[src/rtl/fifo_wr_arbiter_pkg.sv]
// Shared types and helpers for the FIFO write-port arbiter.
// Holds the FSM state encoding and the index wrap used by the round-robin search.
package fifo_arb_pkg;

   typedef enum logic {ARB_IDLE, ARB_GRANT} arb_state_t;

   // Single-step wrap; callers never pass idx >= 2*n.
   function automatic int rr_wrap(input int idx, input int n);
      return (idx >= n) ? idx - n : idx;
   endfunction

endpackage

[src/rtl/fifo_wr_arbiter_rr_pick.sv]
// Round-robin search: finds the first set request bit at or after ptr, wrapping upward.
// Purely combinational; found is high whenever any request is present.
module rr_pick
   import fifo_arb_pkg::*;
#(
   parameter int NREQ = 4,
   parameter int IW   = $clog2(NREQ)
) (
   input  logic [NREQ-1:0] req,
   input  logic [IW-1:0]   ptr,
   output logic            found,
   output logic [IW-1:0]   idx
);

   logic [IW-1:0] cand;

   // Scan from the farthest offset down so the nearest hit to ptr is written last.
   always_comb begin
      idx  = '0;
      cand = '0;
      for (int k = NREQ - 1; k >= 0; k--) begin
         cand = IW'(rr_wrap(int'(ptr) + k, NREQ));
         if (req[cand]) idx = cand;
      end
   end

   assign found = |req;

endmodule

[src/rtl/fifo_wr_arbiter.sv]
// Round-robin arbiter sharing one FIFO write port among NREQ producers.
// Grants are bounded to MAX_BURST writes and always end with a single IDLE cycle.
module fifo_wr_arbiter
   import fifo_arb_pkg::*;
#(
   parameter int NREQ      = 4,
   parameter int WIDTH     = 8,
   parameter int MAX_BURST = 4
) (
   input  logic                      clk,
   input  logic                      rst,
   input  logic [NREQ-1:0]           req,
   input  logic [NREQ*WIDTH-1:0]     din_flat,
   output logic [NREQ-1:0]           ack,
   output logic [WIDTH-1:0]          fifo_din,
   output logic                      fifo_wr_en,
   input  logic                      fifo_full,
   output logic [$clog2(NREQ)-1:0]   grant_id,
   output logic                      busy
);

   localparam int IW = $clog2(NREQ);
   localparam int BW = $clog2(MAX_BURST + 1);

   arb_state_t    state;
   logic [IW-1:0] rr_ptr;
   logic [BW-1:0] burst_cnt;
   logic          pick_found;
   logic [IW-1:0] pick_idx;
   logic          req_g;
   logic          wr;
   logic          last_beat;
   logic [IW-1:0] next_ptr;

   rr_pick #(.NREQ(NREQ), .IW(IW)) u_pick (
      .req   (req),
      .ptr   (rr_ptr),
      .found (pick_found),
      .idx   (pick_idx)
   );

   // Handshake: req[i] acts as valid with data on slice i; ack[i] is the ready/transfer
   // strobe, so a word moves exactly in cycles where req[i] & ack[i], and the producer
   // may only change its slice after such a cycle.
   assign req_g      = req[grant_id];
   assign wr         = (state == ARB_GRANT) && req_g && !fifo_full && !rst;
   assign fifo_wr_en = wr;
   assign ack        = wr ? (NREQ'(1) << grant_id) : '0;
   assign fifo_din   = din_flat[int'(grant_id)*WIDTH +: WIDTH];
   assign busy       = (state == ARB_GRANT);
   assign last_beat  = (burst_cnt == BW'(MAX_BURST - 1));
   assign next_ptr   = IW'(rr_wrap(int'(grant_id) + 1, NREQ));

   always_ff @(posedge clk) begin
      if (rst) begin
         state     <= ARB_IDLE;
         rr_ptr    <= '0;
         grant_id  <= '0;
         burst_cnt <= '0;
      end else if (state == ARB_IDLE) begin
         if (pick_found) begin
            grant_id  <= pick_idx;
            burst_cnt <= '0;
            state     <= ARB_GRANT;
         end
      end else begin
         if (wr) burst_cnt <= burst_cnt + BW'(1);
         // Release on a dropped request (even while stalled) or on the final beat.
         if (!req_g || (wr && last_beat)) begin
            state  <= ARB_IDLE;
            rr_ptr <= next_ptr;
         end
      end
   end

endmodule

[config.mk]
export PLATFORM = ihp-sg13g2
export DESIGN_NAME = fifo_wr_arbiter
export DESIGN_NICKNAME = d
export VERILOG_FILES = /design/src/rtl/fifo_wr_arbiter_pkg.sv /design/src/rtl/fifo_wr_arbiter_rr_pick.sv /design/src/rtl/fifo_wr_arbiter.sv
export SDC_FILE = /design/constraint.sdc
export NUM_CORES = 1
export LEC_CHECK = 0
export ABC_AREA = 1
export BUFFER_PORTS_ARGS = -buffer_cell sg13g2_buf_2
export CAP_MARGIN = 20
export CORE_AREA = 18 18 81 84
export CTS_BUF_LIST = sg13g2_buf_16
export CTS_CLUSTER_DIAMETER = 60
export CTS_CLUSTER_SIZE = 6
export DETAILED_ROUTE_END_ITERATION = 16
export DIE_AREA = 0 0 99 102
export GPL_TIMING_DRIVEN = 0
export HOLD_SLACK_MARGIN = 0.05
export PLACE_DENSITY = 0.68
export SYNTH_ARGS = -nofsm -noshare
export SYNTH_HDL_FRONTEND = slang
export SYNTH_SLANG_ARGS = --single-unit
[constraint.sdc]
create_clock -name clk -period 1.1 [get_ports clk]
set_input_delay 0.11 -clock clk [delete_from_list [all_inputs] [get_ports clk]]
set_output_delay 0.11 -clock clk [all_outputs]
set_load 0.02 [all_outputs]
# Word level (Yosys, flattened, before mapping)
# Cells that the tools add are included.
# classes
n_addsub,10
n_lt_le_gt_ge,10
eq_ne,2
shifts,2
mux,26
bitwise,1
n_reduce_logical,13
# op_table
operator,count
32-bit by 6-bit variable part select with 8-bit output,1
2-bit 2-to-1 mux,9
"2-bit by 3-bit less-than comparator with 1-bit output, second input constant",5
"3-bit >= comparator, second input constant",4
1-bit binary-select mux with 2-bit select,5
"2-bit by 1-bit subtractor with 2-bit output, second input constant",5
3-bit 2-to-1 mux,3
1-bit 2-to-1 mux,8
"2-bit by 1-bit adder with 3-bit output, second input constant",2
"2-bit by 2-bit adder with 3-bit output, second input constant",2
2-bit AND reduction,3
1-bit logical AND,4
4-bit 2-to-1 mux,1
4-bit OR reduction,1
"1-bit by 2-bit << shifter with 4-bit output, first input constant",1
"3-bit by 1-bit adder with 3-bit output, second input constant",1
"3-bit by 2-bit equality test with 1-bit output, second input constant",1
"2-bit by 3-bit >= comparator with 1-bit output, second input constant",1
1-bit logical NOT,3
"2-bit by 1-bit inequality test with 1-bit output, second input constant",1
2-bit nonzero test,1
1-bit logical OR,1
1-bit NOT,1
# totals
ff_bits,8
inputBits,39

# Longest topological paths before layout
# Gate-level depths: netlist of run 1.
# logic_depth
depth_word,9
depth_mapped,12

# Cells and area by module
# A second synthesis of run 1 with hierarchy kept.
# hier_totals
cells_unflattened,141
hier_area_um2,1648.8
# by_module_without_submodules
module,instances,cells_each,area_each_um2,seq_area_each_um2
fifo_wr_arbiter,1,97,1211.5,391.9
rr_pick,1,44,437.3,0.0

# Least setup slack after synthesis of run 1
# OpenSTA, ideal clock, no wires.
# synth_timing
path_type,register -> register
start,reg grant_id[0]
end,reg burst_cnt[2]
setup_time_ns,0.123
arrival_ns,0.915
t_required_ns,0.977
path_slack_ns,0.062
stages_incl_launch_ff,10
n_path_buf,0
period_less_slack_ns,1.038
path_cell_list,dfrbpq_1 > inv_4 > nor2_2 > nand2_2 > nand2_1 > nand2b_2 > nand2_2 > inv_2 > o21ai_1 > a21oi_1
# synth_via
elab_chain_cells,7
# synth_lines
item,line_no,rtl
from (decl),fifo_wr_arbiter.sv:18,"output logic [$clog2(NREQ)-1:0] grant_id,"
from (signal assigned),fifo_wr_arbiter.sv:62,grant_id <= pick_idx;
1-bit binary-select mux with 2-bit select,fifo_wr_arbiter.sv:45,assign req_g = req[grant_id];
1-bit 2-to-1 mux (not written as such),fifo_wr_arbiter.sv:45,
1-bit logical AND (3 in a row),fifo_wr_arbiter.sv:46,assign wr = (state == ARB_GRANT) && req_g && !fifo_full && !rst;
named net fifo_wr_en,fifo_wr_arbiter.sv:16,"output logic fifo_wr_en,"
2-bit by 1-bit inequality test with 1-bit output (no line),--,
2-bit AND reduction (no line),--,
to (signal assigned),fifo_wr_arbiter.sv:67,if (wr) burst_cnt <= burst_cnt + BW'(1);
to (decl),fifo_wr_arbiter.sv:27,logic [BW-1:0] burst_cnt;
# The timed path passes the listed nets, and every way through them passes these cells. The select of a mux whose other input is x is not followed.
# A chain may end at the register's enable or synchronous reset.

# Final worst setup path of run 1
# layout_timing
start,reg grant_id[0]
end,out fifo_wr_en
# layout_via
elab_chain_cells,5
# layout_lines
item,line_no
1-bit binary-select mux with 2-bit select,fifo_wr_arbiter.sv:45
1-bit 2-to-1 mux (not written as such),fifo_wr_arbiter.sv:45
1-bit logical AND (3 in a row),fifo_wr_arbiter.sv:46
to (decl),fifo_wr_arbiter.sv:16
# Every way passes these cells. The select of a mux whose other input is x is not followed.

==> impl_results.md, run 1 <==
- Status: complete, no violations
- CTS buffer count: 3
- Syn-to-layout area delta: 62.47%
- Min-Delay Endpoint: burst_cnt[2]
- Largest net degree at the start of global routing: 9
- Die Width: around 99 um
- Reg-to-Reg Start: grant_id[0]
- R2r worst-path depth: 12
- Netlist cell types: 23
- Post-synthesis cell area: around 1500 um2
- Final Slew Violations: 0
- Pin slew with the least headroom to its limit: roughly 0.16 ns
- Max-cap viol count: 0
- Max-Slew Margin vs Limit: between 90% and 100%
- Post-Syn Area per Cell: about 11 um2
- Most frequent cells in the layout: buf_2, nand2_1, a22oi_1
- Layout cell share with drive strength beyond 1: a little under half
- Req. time, crit path: between 0.9 and 1 ns
- R2r setup slk: 0.02 ns
- Vias in the first global route: 1107
- Sequential area share after synthesis: around a quarter
- Routed Antenna Nets: 0
- Most common cell after layout, fill and taps aside: buf_2
- Drt first pass iters: 4
- Post-DP HPWL: 3734 um
- Final setup fails: 0
- Hold Crit Start: rst
- Port bufs: 54
- Placer Congestion: ~0.62
- Total GRT Usage: under 10%
- Worst skew pair latency: ~0.12 ns
- Metal3 wire length: 2188 um
- Yosys warnings: 1
- Hold crit path type: in -> reg
- Max FO, Critical Path: 6
- Leading area contributor after synthesis: dfrbpq_1
- Count of clock tree sinks: 8
- GRT overflow: 0
- Initial Util: 36.65%
- Final Cycle Share: 99.13%
- Final net count: 254
- Fin. Hold Viols: 0
- Vias after detailed routing: 1128
- Initial antenna violation count: 0
- Top FF cell, synth: dfrbpq_1
- Synthesized flop and latch total: 8
- Routed WL: 4573 um
- Clock tree buffer depth: 2
- Crit path kind: reg -> out
- Core ar.: 4010 um2
- Tap cells: 0
- CP endpoint kind: output pin
- 1st-iter DRT viols: 47
- TritonCTS clock tree: built
- CP Launch Point: grant_id[0]
- Diode count: 0
- Synth top area cells: dfrbpq_1, nand2_1, a22oi_1
- Worst VDD drop: roughly 0.007 V
- Startpoint Class: register
- Core Util, Final: between 50% and 60%
- Register area: just under 400 um2
- Setup TNS Final: 0 ns
- Power Total: roughly 1700 uW
- Die footprint: around 10000 um2
- Leak: ~0.12 uW
- Vias/cell: about 5.3
- Fillcell total: around 240
- Terminus of the critical flop-to-flop path: burst_cnt[1]
- Clock period minus worst slack: 1.090 ns
- Fin Clk Skew: approximately 0.00036 ns
- FMAX: 917.0 MHz
- Row Count: 17
- Clock-pin slew on the worst setup and hold paths: approximately 0.02 ns
- Global-route wire length before repair: ~7000 um
- DR WL Metal4: between 100 and 150 um
- DRC violations left: 0
- Detailed-route wire length per cell: ~21 um
- Metal2 WL: between 2000 and 2500 um
- Max-fanout violation count: 0
- Clock Root Buffer: buf_16
- Die height: roughly 100 um
- Unrepaired setup endpoints after global routing: yes
- Syn Inst Count: ~130
- Hold depth: 2
- H-tree depth: 1
- P per Cell Area: roughly 700 nW/um2
- Footprint of the multi-input gates: 1007 um2
- CP arrival: a little under 1 ns
- Top cell type's share of synthesized area: between 20% and 30%
- I/O pin count: 55
through the flow:
step                instances  area (um2)  hold WS, ns  worst slack [ns]
finish                    213        2388       0.1483          0.009537
global route              213        2388       0.1520          -0.06770
CTS                       211        2288       0.1353          -0.01203
detailed placement        200        2047       0.2605           -0.1166
global placement          195        2010       0.2578          -0.01203
floorplan                 141        1520       0.1627           0.06198
critical path: stages, from the launching register on:
cell and delay (ns):
dfrbpq_2 0.21, buf_2 0.10, nand2_2 0.07, nor2_1 0.08, a21oi_2 0.04, nand2b_2 0.04, nand2_2 0.10, buf_2 0.11
inv_4 0.03, buf_8 0.07
layer usage:
| layer | share of wire [%] | track usage [%] |
|---|---|---|
| Metal2 | 49 | 14.81 |
| Metal3 | 48 | 10.59 |
| Metal4 | 3.0 | 0 |
| Metal5 | 0 | 0 |
worst max path at each step:
stage,end
after floorplan,burst_cnt[2]
after global placement,burst_cnt[1]
after detailed placement,burst_cnt[1]
after CTS,ack[3]
after global routing,burst_cnt[1]
final,fifo_wr_en
cells in the mapped netlist (2+ instances only):
| master | count |
|---|---|
| nand2_1 | 41 |
| nor2b_1 | 7 |
| nand3_1 | 3 |
| nor2_1 | 13 |
| nand2_2 | 3 |
| nor3_1 | 2 |
| a21oi_1 | 6 |
| a22oi_1 | 15 |
| inv_1 | 12 |
| o21ai_1 | 9 |
| nor2_2 | 2 |
| dfrbpq_1 | 8 |
| a21oi_2 | 2 |
| inv_2 | 2 |
cell families after synthesis:
family	share of synthesized area [%]
and+or+nand+nor	40.14
buffers and inverters	8.398
AOI/OAI and AO/OA	22.32
xor gates and xnor gates	1.976
DFF	26.68
other	0.4940
registers in the layout (all words and copies together), names as in the netlist:
name and count:
rr_ptr 2, burst_cnt 3, busy 1, grant_id 2
layout make-up:
cell class / instances / area share (%)
Buffer: 2 / 1.368
Clock buffer: 3 / 5.699
Inverter: 15 / 4.027
Multi-Input combinational cell: 108 / 42.17
Sequential cell: 8 / 16.57
Tie cell: 8 / 2.432
Timing Repair Buffer: 69 / 27.74
repair_timing:
action | CTS | global route
hold buffers | 0 | 0
endpoints found under the hold margin | 0 | 0
pin swaps | 1 | 3
gates resized for setup | 14 | 22
setup buffers | 8 | 6
endpoints found under the setup margin | 17 | 19
where the power goes:
group | total (uW) | switching [uW] | internal (uW)
clock network | 492 | 96.5 | 396
logic | 706 | 387 | 320
registers | 483 | 33.2 | 450
total | 1680 | 516 | 1160
Note: power is estimated with default switching activity, not from simulation.
==> inputs of run 2 (changes only) <==
--- a/config.mk
+++ b/config.mk
@@ -8,15 +8,14 @@
 export ABC_AREA = 1
 export BUFFER_PORTS_ARGS = -buffer_cell sg13g2_buf_2
 export CAP_MARGIN = 20
-export CORE_AREA = 18 18 81 84
+export CORE_UTILIZATION = 35
 export CTS_BUF_LIST = sg13g2_buf_16
 export CTS_CLUSTER_DIAMETER = 60
 export CTS_CLUSTER_SIZE = 6
 export DETAILED_ROUTE_END_ITERATION = 16
-export DIE_AREA = 0 0 99 102
 export GPL_TIMING_DRIVEN = 0
 export HOLD_SLACK_MARGIN = 0.05
-export PLACE_DENSITY = 0.68
+export PLACE_DENSITY = 0.64
 export SYNTH_ARGS = -nofsm -noshare
 export SYNTH_HDL_FRONTEND = slang
 export SYNTH_SLANG_ARGS = --single-unit
==> impl_results.md, run 2 (synthesis results as in run 1) <==
- Status: finished with violations
- Failing checks: negative setup slack
- GRT overflow: 0
- H-tree depth: 1
- Largest Register: burst_cnt
- Clock Root Buffer: buf_16
- Max-fanout violation count: 0
- Max FO, Critical Path: 8
- Biggest regs: burst_cnt x3, grant_id x2, rr_ptr x2
- Max FFs per register: 3
- Syn-to-layout area delta: 61.48%
- Cells after DPL: 200
- Clock-pin slew on the worst setup and hold paths: roughly 0.02 ns
- Core ar.: approximately 4000 um2
- Fin Clk Skew: around 0.00011 ns
- Setup TNS Final: -0.01717 ns
- FMAX: about 900 MHz
- Clock period minus worst slack: between 1 and 1.5 ns
- CTS buffer count: 3
- Most common cell after layout, fill and taps aside: buf_2
- Fin. Hold Viols: 0
- Pin slew with the least headroom to its limit: approximately 0.23 ns
- I/O pin count: 55
- Routed Antenna Nets: 0
- Detailed-route wire length per cell: ~21 um
- Port bufs: between 50 and 60
- Unrepaired setup endpoints after global routing: yes
- Fin Hold WS: approximately 0.13 ns
- Worst skew pair latency: between 0.1 and 0.15 ns
- Max-Slew Margin vs Limit: approximately nine tenths
- Routed WL: around 4400 um
- Worst VDD drop: around 0.0055 V
- Tap cells: 0
- Largest net degree at the start of global routing: 9
- Die Width: roughly 100 um
- Final Cycle Share: 101.0%
- Leak: 0.1109 uW
- 1st-iter DRT viols: 48
- DRC violations left: 0
- P per Cell Area: approximately 700 nW/um2
- Vias after detailed routing: around 1100
- Final net count: about 260
- Total GRT Usage: around 6.2%
- Placer Congestion: ~0.60
- Die height: around 100 um
- Most frequent cells in the layout: buf_2, nand2_1, a22oi_1
- Finished Layout Cells: approximately 210
- Crit path kind: reg -> reg
- Final worst setup slack: -0.01144 ns
- Clock tree buffer depth: 2
- Initial Util: 37.78%
- Die footprint: between 9000 and 10000 um2
- TritonCTS clock tree: built
- Hold crit path type: in -> reg
- Fillcell total: roughly 230
- Post-DP HPWL: ~3600 um
- Initial antenna violation count: 0
- Layout cell share with drive strength beyond 1: between 40 and 50%
- Drt first pass iters: 4
- Startpoint Class: register
- Worst slack, placed: -0.1228 ns
- Final Slew Violations: 0
- Core Util, Final: 61.01%
- Global-route wire length before repair: between 6000 and 7000 um
- Vias in the first global route: 1120
- Count of clock tree sinks: 8
- Vias/cell: ~5.0
- Diode count: 0
- Req. time, crit path: ~1.1 ns
- Final setup fails: 3
- Row Count: 16
- CP endpoint kind: register
- Max-cap viol count: 0
- CP arrival: about 1.1 ns
[run 2: changes by cell type in the layout (fill, tap and decap cells not counted), moves of 2 or more]
cell	change
nand2_1	+4
buf_2	-2
nand2_2	-4
buf_1	+3
[run 2: what timing repair did]
action,4_1_cts,5_1_grt
resized for setup,16,10
setup endpoints to repair,19,20
gates cloned,0,0
hold buffers,0,0
pin swaps,1,1
setup buffers,9,3
[run 2: path summary, 6_finish.rpt]
kind | startpoint | end | slack [ns] | cells after the start
max | grant_id[0] | rr_ptr[1] | -0.01 | 10
min | rst | burst_cnt[2] | 0.13 | 2
max reg2reg | grant_id[0] | rr_ptr[1] | -0.01 | 10
min reg2reg | burst_cnt[1] | burst_cnt[1] | 0.29 | 2
[run 2: critical path: stages (launching register included)]
cell and delay [ns]:
dfrbpq_2 0.21, inv_4 0.04, nand2_2 0.04, inv_2 0.04
buf_8 0.08, a21oi_2 0.07, nand2b_2 0.06, buf_1 0.07
a21oi_1 0.19, o21ai_1 0.10, nor2b_1 0.08
[run 2: final cells by class]
class	instances	area, um2	area share [%]
clock buffers	3	136.1	5.734
flip-flops and latches	8	395.5	16.67
tie cells	8	58.06	2.446
inverters	15	92.53	3.899
repair buffers	70	675.0	28.44
multi-input cells	108	983.4	41.44
plain buffers	2	32.66	1.376
[run 2: per-stage QoR]
step           power (uW)  instance area, um2
2_1_floorplan       863.9                1520
3_3_place_gp         1057                2010
3_5_place_dp         1083                2047
4_1_cts              1653                2312
5_1_grt              1779                2373
6_report             1686                2373
[run 2: where the power goes]
group	total [uW]	internal [uW]	switching, uW
clock	495	396	99.6
combinational	710	327	383
sequential	480	450	30.9
total	1690	1170	514
[run 2: layer usage]
layer	up-vias	GRT usage (%)	routed length (um)
Metal5	-	0	0
Metal4	0	0	24
Metal3	7	11.05	2176
Metal2	454	14.07	2186
Metal1	602	-	-
==> inputs of run 3 (changes only) <==
--- a/config.mk
+++ b/config.mk
@@ -6,16 +6,16 @@
 export NUM_CORES = 1
 export LEC_CHECK = 0
 export ABC_AREA = 1
-export BUFFER_PORTS_ARGS = -buffer_cell sg13g2_buf_2
 export CAP_MARGIN = 20
 export CORE_UTILIZATION = 35
 export CTS_BUF_LIST = sg13g2_buf_16
 export CTS_CLUSTER_DIAMETER = 60
 export CTS_CLUSTER_SIZE = 6
 export DETAILED_ROUTE_END_ITERATION = 16
+export DONT_BUFFER_PORTS = 1
 export GPL_TIMING_DRIVEN = 0
 export HOLD_SLACK_MARGIN = 0.05
-export PLACE_DENSITY = 0.64
+export PLACE_DENSITY = 0.49
 export SYNTH_ARGS = -nofsm -noshare
 export SYNTH_HDL_FRONTEND = slang
 export SYNTH_SLANG_ARGS = --single-unit
==> impl_results.md, run 3 (synthesis results as in run 1) <==
- Row Count: 16
- CP Launch Point: grant_id[0]
- FMAX: 870.0 MHz
- Clock period minus worst slack: ~1.1 ns
- Placer Congestion: 0.5844
- Crit path largest cell delay: between 0.2 and 0.3 ns
- DR WL Metal4: 32 um
- Count of clock tree sinks: 8
- Global-route wire length before repair: between 5000 and 6000 um
- Final Cycle Share: 104.5%
- P per Cell Area: slightly above 800 nW/um2
- Vias in the first global route: between 900 and 1000
- Max-fanout violation count: 0
- Syn-to-layout area delta: 30.12%
- I/O pin count: 55
- Max FFs per register: 3
- Core Util, Final: 49.16%
- Final net count: 201
- Worst skew pair latency: about 0.12 ns
- Switch share: around 31%
- Diode count: 0
- Die Width: about 100 um
- Core ar.: roughly 3900 um2
- Worst VDD drop: a little under 0.007 V
- Final Slew Violations: 0
- Setup TNS Final: -0.2107 ns
- Max FO, Critical Path: 5
- Power share of the clock group: between 30% and 40%
- TritonCTS clock tree: built
- Sw Pwr: between 400 and 500 uW
- Vias/cell: 5.781
- R2r worst-path depth: 12
- Register area: 395.5 um2
- Clock-pin slew on the worst setup and hold paths: roughly 0.020 ns
- Detailed-route wire length per cell: roughly 25 um
- Crit path kind: reg -> out
- Max-cap viol count: 0
- Largest Register: burst_cnt
- Fin. Hold Viols: 0
- Int Power: 1085 uW
- Buf/Inv on CP: 3
- Unrepaired setup endpoints after global routing: yes
- Metal2 WL: around 2200 um
- Req. time, crit path: 0.99 ns
- Power Total: about 1600 uW
- Leak: 0.1346 uW
- Gate power share: a little under two fifths
- CTS buffer count: 3
- Largest net degree at the start of global routing: 9
- Port bufs: 0
- Worst slack, placed: -0.2561 ns
- Terminus of the critical flop-to-flop path: burst_cnt[1]
- Finished Layout Cells: 160
- Max-Slew Margin vs Limit: roughly nine tenths
- Routed Antenna Nets: 0
- CP endpoint kind: output pin
- Tap cells: 0
- Initial antenna violation count: 0
- Die height: between 90 and 100 um
- Reg-to-Reg Start: grant_id[0]
- H-tree depth: 1
- Post-DP HPWL: between 3000 and 4000 um
- Seq pwr share: between 30% and 40%
- DRC violations left: 0
- Crit path max-delay cell type: dfrbpq_2
- Clock Root Buffer: buf_16
- R2r setup slk: -0.04 ns
- Final worst setup slack: -0.04939 ns
- Drt first pass iters: 4
- Final setup fails: 6
- Hold crit path type: in -> reg
- Startpoint Class: register
- Footprint of the multi-input gates: 999.7 um2
- CP arrival: 1.04 ns
- Die footprint: roughly 10000 um2
- Most common cell after layout, fill and taps aside: nand2_1
- Status: finished with violations
- Routed WL: around 4000 um
- Stages on worst setup path: 9
- Most frequent cells in the layout: nand2_1, a22oi_1, inv_1
- 1st-iter DRT viols: between 60 and 70
- Fillcell total: about 240
- Total GRT Usage: between 5 and 6%
- Crit path cell chain: inv_4, nor2_2, buf_8, nand2_2, nand2_1, nand2b_2, nand2_2, buf_4, nor2_2
- Crit-path leading delay family: simple AND/OR/NAND/NOR gates
- Clock tree buffer depth: 2
- GRT overflow: 0
- Worst setup path endpoint: ack[0]
- Layout cell share with drive strength beyond 1: 25.00%
- Vias after detailed routing: 925
- Metal3 wire length: 1808 um
- Pin slew with the least headroom to its limit: ~0.21 ns
- Initial Util: between 30% and 40%
- Failing checks: negative setup slack
- Cells after DPL: about 150
- Biggest regs: burst_cnt x3, grant_id x2, rr_ptr x2
- Fin Clk Skew: 0.0009297 ns
[run 3: area by class of cell]
type | count | area share [%]
plain buffers | 2 | 1.708
clock buffers | 3 | 7.116
inverters | 15 | 5.028
multi-input cells | 108 | 52.28
flip-flops and latches | 8 | 20.68
tie cells | 8 | 3.036
repair buffers | 16 | 10.15
[run 3: layer usage]
metal / part of all wire [%] / up-vias / track usage [%]
Metal1: - / 496 / -
Metal2: 54 / 411 / 13.77
Metal3: 45 / 16 / 9.008
Metal4: 0.80 / 2 / 0
Metal5: 0.50 / - / 0
[run 3: worst min-delay path by stage]
stage | startpoint | endpoint | slack [ns] | depth (start not counted)
6_report | rst | grant_id[0] | 0.12 | 2
5_1_grt | rst | grant_id[0] | 0.12 | 2
4_1_cts | rst | grant_id[0] | 0.12 | 2
3_5_place_dp | rst | burst_cnt[2] | 0.17 | 1
3_3_place_gp | rst | burst_cnt[2] | 0.17 | 1
2_1_floorplan | rst | burst_cnt[2] | 0.16 | 1
[run 3: power by group through the flow]
stage	logic (uW)	clock network, uW	registers, uW
global route	636	511	505
floorplan	379	0	484
finish	579	497	497
CTS	534	502	500
detailed placement	471	0	498
global placement	445	0	496
[run 3: timing repair]
item / CTS / global route
setup buffers: 8 / 5
hold endpoints to repair: 1 / 0
pin swaps: 6 / 7
cloned: 0 / 0
setup endpoints to repair: 21 / 21
hold buffers: 1 / 0
gates resized for setup: 20 / 11
[run 3: worst reg2reg max path, stage delays in order (launching register included)]
cell	delay, ns
dfrbpq_2	0.25
inv_4	0.05
nand2_2	0.05
inv_2	0.04
buf_8	0.08
a21oi_2	0.07
nand2b_2	0.08
nand2_2	0.05
buf_4	0.10
nand2_2	0.07
o21ai_1	0.05
nand2_1	0.08
nor2_2	0.05
[run 3: per-stage QoR]
| stage | cell area, um2 | hold slack (ns) |
|---|---|---|
| 2_1_floorplan | 1520 | 0.1627 |
| 3_3_place_gp | 1520 | 0.1730 |
| 3_5_place_dp | 1557 | 0.1723 |
| 4_1_cts | 1842 | 0.1152 |
| 5_1_grt | 1912 | 0.1244 |
| 6_report | 1912 | 0.1199 |
